<file path="config.mk">
export PLATFORM = asap7
export DESIGN_NAME = hazard_ctrl_param
export DESIGN_NICKNAME = d
export VERILOG_FILES = /design/src/rtl/hazard_ctrl_param.sv
export SDC_FILE = /design/constraint.sdc
export NUM_CORES = 1
export LEC_CHECK = 0
export ABC_AREA = 1
export CAP_MARGIN = 10
export CELL_PAD_IN_SITES_DETAIL_PLACEMENT = 1
export CELL_PAD_IN_SITES_GLOBAL_PLACEMENT = 1
export CORE_AREA = 1.2 1.2 8.7 8.9
export CORNER = BC
export CTS_BUF_LIST = BUFx8_ASAP7_75t_R
export DETAILED_ROUTE_END_ITERATION = 7
export DIE_AREA = 0 0 9.9 10.1
export DONT_BUFFER_PORTS = 1
export HOLD_SLACK_MARGIN = 15.0
export PLACE_DENSITY = 0.58
export SLEW_MARGIN = 25
export SYNTH_ARGS = -nofsm -noshare
export SYNTH_HDL_FRONTEND = slang
export SYNTH_SLANG_ARGS = --single-unit
export TNS_END_PERCENT = 50
</file>
<file path="constraint.sdc">
# times in ps, capacitances in fF
create_clock -name clk -period 160 [get_ports clk]
set_input_delay 32 -clock clk [delete_from_list [all_inputs] [get_ports clk]]
set_output_delay 32 -clock clk [all_outputs]
set_load 2 [all_outputs]
</file>
<file path="src/rtl/hazard_ctrl_param.sv">
// Operand/store forwarding selects plus load-use stall FSM; statistics counters built only with HAZ_STATS_EN.
// Latency: forwarding and stall/bubble are combinational (zero cycle); counters update on the next rising edge.
// Backpressure: stall holds PC and IF/ID for LOAD_LAT cycles per load-use hazard; flush overrides stall at once.
module hazard_ctrl_param #(
    parameter int REG_W    = 4,
    parameter int NUM_SRC  = 2,
    parameter int LOAD_LAT = 1,
    parameter int CNT_W    = 16
) (
    input  logic                     clk,
    input  logic                     rst_n,
    input  logic                     id_valid,
    input  logic [NUM_SRC*REG_W-1:0] id_src,
    input  logic [NUM_SRC-1:0]       id_re,
    input  logic [NUM_SRC*REG_W-1:0] ex_src,
    input  logic [NUM_SRC-1:0]       ex_re,
    input  logic [REG_W-1:0]         ex_dst,
    input  logic                     ex_we,
    input  logic                     ex_is_load,
    input  logic [REG_W-1:0]         mem_dst,
    input  logic                     mem_we,
    input  logic                     mem_st,
    input  logic [REG_W-1:0]         mem_st_src,
    input  logic [REG_W-1:0]         wb_dst,
    input  logic                     wb_we,
    input  logic                     flush,
    output logic [2*NUM_SRC-1:0]     fwd_sel,
    output logic                     st_fwd,
    output logic                     stall,
    output logic                     bubble,
    output logic [CNT_W-1:0]         stall_cycles,
    output logic [CNT_W-1:0]         hazard_events
);

    typedef enum logic {
        IDLE  = 1'b0,
        STALL = 1'b1
    } state_t;

    localparam logic [3:0] REM_INIT = 4'(LOAD_LAT - 1);

    state_t     state_q, state_d;
    logic [3:0] rem_q, rem_d;
    logic       src_hit;
    logic       hz;

    // MEM is checked first: it carries the youngest producer of the register.
    always_comb begin
        fwd_sel = '0;
        for (int k = 0; k < NUM_SRC; k++) begin
            if (ex_re[k] && mem_we && (ex_src[k*REG_W +: REG_W] == mem_dst)) begin
                fwd_sel[2*k +: 2] = 2'b01;
            end else if (ex_re[k] && wb_we && (ex_src[k*REG_W +: REG_W] == wb_dst)) begin
                fwd_sel[2*k +: 2] = 2'b10;
            end
        end
    end

    assign st_fwd = mem_st & wb_we & (mem_st_src == wb_dst);

    always_comb begin
        src_hit = 1'b0;
        for (int k = 0; k < NUM_SRC; k++) begin
            if (id_re[k] && (id_src[k*REG_W +: REG_W] == ex_dst)) begin
                src_hit = 1'b1;
            end
        end
    end

    assign hz = id_valid & ex_is_load & ex_we & src_hit & ~flush;

    always_ff @(posedge clk or negedge rst_n) begin
        if (!rst_n) begin
            state_q <= IDLE;
            rem_q   <= 4'd0;
        end else begin
            state_q <= state_d;
            rem_q   <= rem_d;
        end
    end

    // EX holds bubbles while in STALL, so hz is not evaluated there.
    always_comb begin
        state_d = state_q;
        rem_d   = rem_q;
        stall   = 1'b0;
        unique case (state_q)
            IDLE: begin
                stall = hz;
                if (hz) begin
                    rem_d = REM_INIT;
                    if (REM_INIT != 4'd0) begin
                        state_d = STALL;
                    end
                end
            end
            STALL: begin
                stall = ~flush;
                if (flush || (rem_q == 4'd1)) begin
                    state_d = IDLE;
                    rem_d   = 4'd0;
                end else begin
                    rem_d = rem_q - 4'd1;
                end
            end
            default: begin
                state_d = IDLE;
                rem_d   = 4'd0;
            end
        endcase
    end

    assign bubble = stall;

`ifdef HAZ_STATS_EN
    logic [CNT_W-1:0] stall_cnt_q;
    logic [CNT_W-1:0] evt_cnt_q;
    logic             hz_evt;

    assign hz_evt = (state_q == IDLE) & hz;

    // Both counters stick at all-ones rather than wrapping.
    always_ff @(posedge clk or negedge rst_n) begin
        if (!rst_n) begin
            stall_cnt_q <= '0;
            evt_cnt_q   <= '0;
        end else begin
            if (stall && !(&stall_cnt_q)) begin
                stall_cnt_q <= stall_cnt_q + CNT_W'(1);
            end
            if (hz_evt && !(&evt_cnt_q)) begin
                evt_cnt_q <= evt_cnt_q + CNT_W'(1);
            end
        end
    end

    assign stall_cycles  = stall_cnt_q;
    assign hazard_events = evt_cnt_q;
`else
    assign stall_cycles  = '0;
    assign hazard_events = '0;
`endif

endmodule
</file>
# Yosys cells after proc, flatten, opt, wreduce, memory -nomap -nowiden
# Cells that the tools add are included.
[totals]
reg_bits = 5
latch_bits = 0
mem_bits_rw = 0
romBits = 0
input_bits = 45
output_inout_bits = 39
elab_cells = 43
mem_count = 0
[classes]
addsub = 1
n_mul = 0
n_div = 0
n_lt_le_gt_ge = 0
n_eq_ne = 9
n_shift = 0
mux = 12
bitwise = 8
n_reduce_logical = 11
[ops]
columns = ["operator", "n"]
rows = [
  ["== test 4 bit", 7],
  ["logical AND 1 bit", 10],
  ["2-to-1 mux 2 bit", 4],
  ["2-to-1 mux 4 bit", 2],
  ["one-hot mux 4 bit (2 select lines)", 1],
  ["AND 1 bit", 6],
  ["== test 4 x 1 -> 1 bit (second input constant)", 1],
  ["2-to-1 mux 1 bit", 4],
  ["subtractor 4 x 1 -> 4 bit (second input constant)", 1],
  ["!= test 2 bit (second input constant)", 1],
  ["NOT 1 bit", 2],
  ["one-hot mux 1 bit (2 select lines)", 1],
  ["logical OR 1 bit", 1],
]

# Longest topological paths before layout
# Gate-level depths: netlist of the first run.
[depth]
depth_word = 8
ltp_mapped = 6

# Worst setup path before layout of the first run
# Ideal clock, no wire load.
[synth_timing]
path_kind = "input-to-output"
from = "input id_src[2]"
to = "output stall"
arrival_ps = 134.4
required_ps = 128.0
setup_slack_ps = -6.4
path_stages = 6
n_path_buf = 1
path_cell_list = "XNOR2x2 > NAND2x2 > NOR3x1 > OAI21x1 > NAND2x1 > BUFx2"
[synth_via]
elab_chain_cells = 7
[synth_lines]
columns = ["item", "line_no", "rtl"]
rows = [
  ["start, declared", "13", "input logic [NUM_SRC*REG_W-1:0] id_src,"],
  ["== test 4 bit", "64", "if (id_re[k] && (id_src[k*REG_W +: REG_W] == ex_dst)) begin"],
  ["logical AND 1 bit", "64", ""],
  ["2-to-1 mux 1 bit (2 in series)", "64", ""],
  ["AND 1 bit (2 in series)", "70", "assign hz = id_valid & ex_is_load & ex_we & src_hit & ~flush;"],
  ["one-hot mux 1 bit (2 select lines)", "87", "unique case (state_q)"],
  ["end, declared", "29", "output logic stall,"],
]
# Every way passes these cells.

# Final worst setup path of the first run
[layout_timing]
from = "register state_q"
to = "output bubble"
[layout_via]
elab_chain_cells = 2
[layout_lines]
columns = ["item", "line_no", "rtl"]
rows = [
  ["start, declared", "42", "state_t state_q, state_d;"],
  ["start signal, assigned", "77", "state_q <= state_d;"],
  ["NOT 1 bit", "--", ""],
  ["one-hot mux 1 bit (2 select lines) *", "87", ""],
  ["end, declared", "30", "output logic bubble,"],
]
# Mark *: on every way between the ends. The rest lies on a longest branch, timed or not.

==> results.py, run 1 <==
metrics = {
    "detailed_routing": {
        "drt_first_pass_iters": 3,
        "wl_per_cell_um": 1.750,
        "vias": 855,
        "ant_nets": 0,
        "avgViaCountPerCell": 4.750,
        "first_iter_violations": 2,
        "wl_um": 315,
        "drc": 0,
    },
    "yosys": {
        "synthTopCellsByArea": "XNOR2x2 (20%), BUFx2 (18%), DFFASRHQNx1 (14%)",
        "ys_ff_latch": 5,
        "yosys.area.top_type_share": 0.2035,
        "ys.warnings.count": 1,
        "syn_area_sq_um": 13.40,
        "syn_area_per_cell_sq_um": 0.1186,
        "yosysUniqueCellTypes": 20,
        "syn_inst": 113,
        "yosysSeqAreaShare": 0.1415,
        "yosysTopAreaCell": "XNOR2x2",
    },
    "pwr": {
        "power.total_mw": 0.2363,
        "powerDensity_nw_per_um2": 15450,
        "p_comb_frac": 0.373,
        "pwr-share-clk": 0.460,
        "p_int_mw": 0.1702,
        "seqPwrFrac": 0.167,
        "p_leak_nw": 8.903,
        "switching_share": 0.2797,
        "switching_power_mw": 0.06610,
        "ir_drop_mv": 1.977,
    },
    "setup_path": {
        "worstPathArrival_ps": 118,
        "cp_top_family": "flip-flops",
        "cp-start-kind": "flop",
        "critPathSlowestCell": "DFFASRHQNx1",
        "regToRegSetupSlack_ps": 25,
        "r2r-end": "rem_q[2]",
        "crit_required_ps": 128,
        "r2r_cells": 4,
        "path_max_fanout": 2,
        "end_kind": "output port",
        "cp_cell_sequence": "NOR2x1 > INVx2 > NAND2x2",
        "worstReg2RegStart": "rem_q[1]",
        "cp_num_buf_inv": 1,
        "max_stage_delay_ps": 44,
        "critical_path_class": "flop to output port",
    },
    "timing": {
        "fin_crit_sh": 0.9349,
        "fmax_ghz": 6.685,
        "fin_tns_setup_ps": 0,
        "slew_violations": 0,
        "fin_hold_ws_ps": 20.24,
        "finalHoldViolations": 0,
        "rsz0062_at_grt": "false",
        "period_minus_slack_ps": 149.6,
        "setup_viol": 0,
        "relSlewSlack": 0.8700,
        "worst_pin_slew_ps": 41.59,
        "fin_skew_ps": 0.5243,
    },
    "clock_tree": {
        "cts_buffers": 3,
        "cts_tree": "done",
        "insertion_delay_ps": 31,
        "clockBufferDepth": 2,
        "clk_pin_slew_ps": 7,
        "clock-sinks": 5,
        "root_buffer": "BUFx8",
        "htree_levels": 1,
    },
    "layout": {
        "final_cell_mix": "TIELOx1 (32), XNOR2x2 (17), XOR2x2 (9)",
        "layout_commonest_cell": "TIELOx1",
        "nets": 172,
        "insertedDiodeCount": 0,
        "drive_gt1_frac": 0.3492,
        "syn_to_final_growth_pct": 14.15,
        "utilization": 0.2815,
    },
    "global_route": {
        "grt_pass1_wl_um": 475,
        "overflow": 0,
        "grt_pass1_vias": 1000,
        "grt_max_degree": 6,
        "grt_usage": 0.03921,
    },
    "die": {
        "die_x_um": 9.900,
        "std_cell_rows": 27,
        "start_util": 0.2466,
        "die-area_sq_um": 99.99,
        "die_h_um": 10.10,
        "coreArea_sq_um": 54.33,
        "ios": 84,
    },
    "job": {
        "maxCapViolCount": 0,
    },
    "run_status": {
        "status": "finished, final reports clean",
    },
    "placement": {
        "dp.final_hpwl_um": 306.1,
        "io_buffers": 0,
        "place_congestion": 0.5395,
    },
    "hold_path": {
        "holdCritPathClass": "input port to async pin",
    },
}
[Yosys cell counts (all sizes together)]
cell type / number
AND2: 4
AND3: 2
AND4: 1
AND5: 3
AOI21: 2
BUF: 33
DFFASRHQN: 5
INV: 5
NAND2: 9
NAND3: 3
NOR2: 8
NOR3: 1
OAI21: 5
OR5: 2
TIEHI: 1
TIELO: 1
XNOR2: 19
XOR2: 9
[worst min-delay path: cells and delay by family]
family | cells | cell delay [ps]
buf+inv | 3 | 38
[cells by family (layout without fill, tap and decap cells)]
group | Yosys count | after routing | share of synthesized area
compound gates | 7 | 7 | 0.06094
xor+xnor | 28 | 28 | 0.3373
buf+inv | 38 | 16 | 0.1959
other cells | 2 | 37 | 0.006529
flops | 5 | 5 | 0.1415
simple gates | 33 | 33 | 0.2579
[timing repair]
action	in CTS	in global routing
setup buffers	0	1
pin swaps	2	1
hold buffers	4	0
resized for setup	2	0
setup endpoints to repair	2	2
endpoints found under the hold margin	7	0
[final cells by class]
cell class / instances / area [sq um]
Clock inverter: 1 / 0.04374
Sequential cell: 5 / 1.895
Tap cell: 54 / 1.575
Timing Repair Buffer: 7 / 0.5540
Fill cell: 321 / 39.03
Clock buffer: 3 / 0.5249
Tie cell: 37 / 1.618
Multi-Input combinational cell: 68 / 8.850
Inverter: 5 / 0.2333
[stage by stage]
| step | instances | setup WS, ps | area, sq um |
|---|---|---|---|
| 4_1_cts | 179 | 2.429 | 15.21 |
| 2_1_floorplan | 148 | -4.173 | 14.94 |
| 3_3_place_gp | 171 | 17.96 | 14.27 |
| 6_report | 180 | 10.42 | 15.29 |
| 5_1_grt | 180 | 5.825 | 15.29 |
| 3_5_place_dp | 171 | 16.79 | 14.27 |
[layer usage]
| layer | vias up | GRT usage | wire length [um] |
|---|---|---|---|
| M7 | - | 0 | 0 |
| M1 | 314 | - | - |
| M2 | 388 | 0.04953 | 70 |
| M5 | 0 | 0.03076 | 43 |
| M6 | 0 | 0 | 0 |
| M4 | 48 | 0.04315 | 66 |
| M3 | 105 | 0.07349 | 135 |
[worst max-delay path by stage]
stage | start | to | slack, ps | depth (start not counted)
CTS | state_q | bubble | 2 | 3
floorplan | id_src[2] | stall | -4 | 6
global placement | id_src[2] | rem_q[1] | 18 | 7
finish | state_q | bubble | 10 | 3
detailed placement | ex_dst[2] | rem_q[1] | 17 | 7
global route | state_q | stall | 6 | 3
[power by group through the flow]
stage          Clock (mW)  Combinational [mW]  Sequential (mW)
4_1_cts             0.109              0.0877           0.0394
3_5_place_dp            0              0.0844           0.0399
3_3_place_gp            0              0.0839           0.0398
5_1_grt             0.113              0.0925           0.0398
2_1_floorplan           0              0.0980           0.0393
6_report            0.109              0.0882           0.0394
[sequential cells by signal, indices dropped and copies added (netlist names)]
signal,cells
rem_q,4
state_q,1
Note: power is estimated with default switching activity, not from simulation.
==> run 2, diff against run 1 <==
MAX_ROUTING_LAYER = M5   (was unset)
clock period = 140 ps   (was 160 ps; I/O delays follow)
==> run 2 against run 1 <==
Hold slack worse by 4.7 ps. Largest power group unchanged. Setup slack got worse by 14 ps. Non-clock buffer count is 5 higher. First-iteration DRC count stayed put. The flow now finishes with violations (negative setup slack). Utilization increased by 0.94 points. Largest cell class unchanged. Total power rose by 15%. Flip-flop and latch count did not move. Critical path type unchanged. Design area grew 3.3%.
==> results.py, run 2 (synthesized netlist as in run 1, its figures left out) <==
metrics = {
    "die": {
        "start_util": 0.2466,
        "ios": 84,
        "std_cell_rows": 27,
        "die_x_um": 9.900,
        "coreArea_sq_um": 54.33,
        "die-area_sq_um": 99.99,
        "die_h_um": 10.10,
    },
    "hold_path": {
        "holdCritPathClass": "input port to async pin",
    },
    "setup_path": {
        "r2r-end": "rem_q[2]",
        "worstReg2RegStart": "state_q",
        "critPathSlowestCell": "DFFASRHQNx1",
        "cp_top_family": "flip-flops",
        "max_stage_delay_ps": 44,
        "critical_path_class": "flop to output port",
        "cp_cell_sequence": "NOR2x1 > INVx2 > NAND2x2",
        "worstPathArrival_ps": 115,
        "endpoint": "bubble",
        "cp-start-kind": "flop",
        "path_max_fanout": 2,
        "crit_required_ps": 112,
        "end_kind": "output port",
        "r2r_cells": 6,
        "regToRegSetupSlack_ps": 5,
        "cp_num_buf_inv": 1,
        "startpoint": "state_q",
        "critical_path_depth": 3,
    },
    "timing": {
        "finalWorstSetupSlack_ps": -3.428,
        "fin_skew_ps": 0.5004,
        "finalHoldViolations": 0,
        "worst_pin_slew_ps": 32.41,
        "relSlewSlack": 0.8987,
        "fmax_ghz": 6.972,
        "setup_viol": 2,
        "fin_tns_setup_ps": -6.850,
        "rsz0062_at_grt": "true",
        "fin_crit_sh": 1.024,
        "period_minus_slack_ps": 143.4,
        "slew_violations": 0,
    },
    "layout": {
        "seq_area_sq_um": 1.895,
        "layout_commonest_cell": "TIELOx1",
        "syn_to_final_growth_pct": 17.95,
        "largest-register": "rem_q",
        "drive_gt1_frac": 0.3740,
        "final_cell_mix": "TIELOx1 (32), XNOR2x2 (17), XOR2x2 (9)",
        "utilization": 0.2909,
        "top_regs": "rem_q x4, state_q x1",
        "insertedDiodeCount": 0,
        "fillers": 323,
        "nets": 177,
        "multi_input_area_sq_um": 8.850,
        "largest_reg_flops": 4,
    },
    "detailed_routing": {
        "m4_length_um": 56,
        "drc": 0,
        "vias": 886,
        "wl_per_cell_um": 1.784,
        "ant_nets": 0,
        "avgViaCountPerCell": 4.789,
        "first_iter_violations": 2,
        "drt_first_pass_iters": 2,
        "route.m3.wl_um": 138,
        "wl_um": 330,
        "wl_m2_um": 83,
    },
    "clock_tree": {
        "clock-sinks": 5,
        "clk_pin_slew_ps": 7,
        "cts_tree": "done",
        "cts_buffers": 3,
        "htree_levels": 1,
        "insertion_delay_ps": 31,
        "root_buffer": "BUFx8",
        "clockBufferDepth": 2,
    },
    "pwr": {
        "powerDensity_nw_per_um2": 17250,
        "ir_drop_mv": 2.025,
        "p_leak_nw": 9.750,
    },
    "run_status": {
        "status": "finished, violations left",
        "failed_checks": "negative setup slack",
    },
    "global_route": {
        "overflow": 0,
        "grt_max_degree": 6,
        "grt_pass1_vias": 1046,
        "grt_usage": 0.05353,
        "grt_pass1_wl_um": 505,
    },
    "job": {
        "maxCapViolCount": 0,
    },
    "placement": {
        "dp.final_hpwl_um": 310.6,
        "place_congestion": 0.6155,
        "io_buffers": 0,
    },
}
[run 2: per-stage QoR]
step | cell area (sq um) | instances | total power [mW] | setup slack [ps] | hold slack, ps
3_3_place_gp | 14.68 | 175 | 0.1431 | 4.165 | 11.22
3_5_place_dp | 14.68 | 175 | 0.1440 | 3.401 | 11.23
2_1_floorplan | 14.94 | 148 | 0.1569 | -16.17 | 11.10
5_1_grt | 15.80 | 185 | 0.2823 | -7.423 | 16.25
4_1_cts | 15.80 | 185 | 0.2726 | -2.362 | 15.81
6_report | 15.80 | 185 | 0.2726 | -3.428 | 15.50
[run 2: worst reg2reg max path, delay by kind of cell (launching register included)]
kind	cells	stage delay [ps]
AOI/OAI and AO/OA	2	29
buffers and inverters	2	25
and+or+nand+nor	2	24
DFF	1	44
[run 2: how the worst min path moves through the flow]
stage / to / slack, ps
finish: rem_q[0] / 15
global route: rem_q[0] / 16
CTS: rem_q[0] / 16
detailed placement: state_q / 11
global placement: state_q / 11
floorplan: rem_q[0] / 11
[run 2: metal layers]
layer	share of wire	global-route usage	up-vias
M1	-	-	323
M2	0.25	0.05607	405
M3	0.42	0.07602	108
M4	0.17	0.03871	50
M5	0.15	0.03588	0
M6	0	-	0
M7	0	-	-
[run 2: area by class of cell]
class,count,share of cell area
Clock inverter,1,0.002768
Sequential cell,5,0.1199
Inverter,5,0.01476
Tie cell,37,0.1024
Timing Repair Buffer,12,0.06734
Tap cell,54,0.09963
Clock buffer,3,0.03321
Multi-Input combinational cell,68,0.5600
[run 2: power by group]
part           internal [mW]  switching [mW]
Sequential            0.0402         0.00445
Combinational         0.0576          0.0455
Clock                 0.0979          0.0269
Total                  0.196          0.0769
[run 2: what timing repair did]
action / 4_1_cts / 5_1_grt
setup buffers: 3 / 0
pin swaps: 2 / 2
hold endpoints to repair: 5 / 0
setup endpoints to repair: 2 / 4
resized for setup: 2 / 0
hold buffers: 3 / 0
==> run 3, diff against run 2 <==
BUFFER_PORTS_ARGS = -buffer_cell BUFx4_ASAP7_75t_R   (was unset)
DONT_BUFFER_PORTS = unset   (was 1)
PLACE_DENSITY = 0.78   (was 0.58)
==> run 3 against run 2 <==
The run still ends with negative setup slack unresolved. Combinational power is 72% higher. Register-to-register slack hardly changed. Setup slack worse by 10 ps. Die area stayed put. Sequential share of layout area is 3.7 points lower. Cell count is 28% higher. Wire length is 11% higher. Clock skew is 0.082 ps lower. Critical endpoint is now stall. Largest cell class unchanged.
==> results.py, run 3 (synthesized netlist as in run 1, its figures left out) <==
metrics = {
    "placement": {
        "pre_cts_ws_ps": -24.34,
        "dp.final_hpwl_um": 336.7,
        "io_buffers": 51,
        "place_congestion": 0.6041,
    },
    "setup_path": {
        "critical_path_depth": 4,
        "cp_cell_sequence": "NOR2x1 > INVx2 > NAND2x2 > BUFx6f",
        "cp_top_family": "flip-flops",
        "max_stage_delay_ps": 44,
        "critical_path_class": "flop to output port",
        "crit_required_ps": 112,
        "worstPathArrival_ps": 126,
        "path_max_fanout": 2,
        "end_kind": "output port",
        "cp-start-kind": "flop",
        "r2r_cells": 6,
        "cp_num_buf_inv": 2,
        "critPathSlowestCell": "DFFASRHQNx1",
    },
    "die": {
        "die_x_um": 9.900,
        "die-area_sq_um": 99.99,
        "coreArea_sq_um": 54.33,
        "ios": 84,
        "die_h_um": 10.10,
        "std_cell_rows": 27,
        "start_util": 0.2466,
    },
    "clock_tree": {
        "root_buffer": "BUFx8",
        "htree_levels": 1,
        "clockBufferDepth": 2,
        "clock-sinks": 5,
        "cts_buffers": 3,
        "clk_pin_slew_ps": 7,
        "cts_tree": "done",
        "insertion_delay_ps": 31,
    },
    "global_route": {
        "grt_max_degree": 6,
        "grt_pass1_wl_um": 558,
        "grt_pass1_vias": 1280,
        "grt_usage": 0.05828,
        "overflow": 0,
    },
    "detailed_routing": {
        "ant_nets": 0,
        "wl_m2_um": 104,
        "first_iter_violations": 10,
        "route.m3.wl_um": 162,
        "top_layer_used": "M5",
        "drc": 0,
        "drt_first_pass_iters": 3,
        "m4_length_um": 38,
        "avgViaCountPerCell": 4.669,
        "vias": 1102,
        "wl_per_cell_um": 1.555,
        "wl_um": 367,
    },
    "timing": {
        "finalWorstSetupSlack_ps": -13.68,
        "fmax_ghz": 6.507,
        "setup_viol": 5,
        "relSlewSlack": 0.8986,
        "slew_violations": 0,
        "fin_crit_sh": 1.098,
        "worst_pin_slew_ps": 32.45,
        "period_minus_slack_ps": 153.7,
        "rsz0062_at_grt": "true",
        "finalHoldViolations": 0,
        "fin_skew_ps": 0.4186,
    },
    "pwr": {
        "switching_share": 0.2819,
        "powerDensity_nw_per_um2": 15050,
        "p_comb_frac": 0.514,
        "p_leak_nw": 15.62,
        "pwr-share-clk": 0.358,
        "ir_drop_mv": 2.142,
        "power.total_mw": 0.3455,
        "switching_power_mw": 0.09741,
        "p_int_mw": 0.2481,
        "seqPwrFrac": 0.128,
    },
    "layout": {
        "drive_gt1_frac": 0.5659,
        "utilization": 0.4227,
        "largest_reg_flops": 4,
        "syn_to_final_growth_pct": 71.38,
        "layout_commonest_cell": "TIELOx1",
        "final_cell_mix": "TIELOx1 (32), BUFx4 (20), XNOR2x2 (17)",
        "nets": 228,
        "insertedDiodeCount": 0,
        "largest-register": "rem_q",
        "top_regs": "rem_q x4, state_q x1",
    },
    "job": {
        "maxCapViolCount": 0,
    },
    "hold_path": {
        "holdCritPathClass": "input port to async pin",
    },
    "run_status": {
        "status": "finished, violations left",
        "failed_checks": "negative setup slack",
    },
}
run 3: changes by cell type in the layout (fill, tap and decap cells not counted):
cell	delta
BUFx4	+20
BUFx4f	+16
BUFx6f	+12
BUFx12f	+4
AND5x1	-3
AND5x2	+3
BUFx2	-1
run 3: timing repair:
action	in CTS	in global routing
pin swaps	22	22
cloned	0	0
setup endpoints to repair	7	7
hold endpoints to repair	5	0
setup buffers	2	2
hold buffers	2	0
gates resized for setup	37	21
run 3: power by group through the flow:
stage / Combinational (mW) / Sequential (mW) / Clock (mW)
floorplan: 0.112 / 0.0449 / 0
global placement: 0.157 / 0.0449 / 0
detailed placement: 0.158 / 0.0449 / 0
CTS: 0.170 / 0.0444 / 0.126
global route: 0.185 / 0.0447 / 0.129
finish: 0.177 / 0.0443 / 0.124
run 3: path summary, 6_finish.rpt:
kind,startpoint,slack (ps),end
max,state_q,-14,stall
max reg2reg,state_q,5,rem_q[3]
min in group clk,flush,48,rem_q[1]
min,rst_n,21,rem_q[0]
min reg2reg,rem_q[1],55,rem_q[1]
max in group asynchronous,rst_n,110,rem_q[3]
run 3: worst reg2reg max path, delay by kind of cell, from the launching register on:
family                 cells  stage delay, ps
DFF                        1              44
AOI/OAI and AO/OA          2              29
and+or+nand+nor            2              24
buffers and inverters      2              25
run 3: cell type report:
type / instances / area [sq um]
clock inverters: 1 / 0.04374
well taps: 54 / 1.575
inverters: 5 / 0.2333
multi-input cells: 68 / 9.375
repair buffers: 63 / 7.698
clock buffers: 3 / 0.5249
flip-flops and latches: 5 / 1.895
fillers: 353 / 31.36
tie cells: 37 / 1.618
run 3: stage by stage:
step                      setup TNS [ps]  cell area [sq um]  instances  hold WS, ps
after floorplan                   -28.46              14.94        148        11.10
after global placement            -172.1              19.83        226        29.05
after detailed placement          -179.3              19.83        226        29.46
after CTS                         -54.20              21.94        234        21.16
after global routing              -51.71              22.96        236        21.28
final                             -35.90              22.96        236        20.74
run 3: per-layer routing:
metal,GRT usage,up-vias
M1,-,426
M2,0.06832,519
M3,0.08616,103
M4,0.02581,54
M5,0.04314,0
M6,-,0
M7,-,-
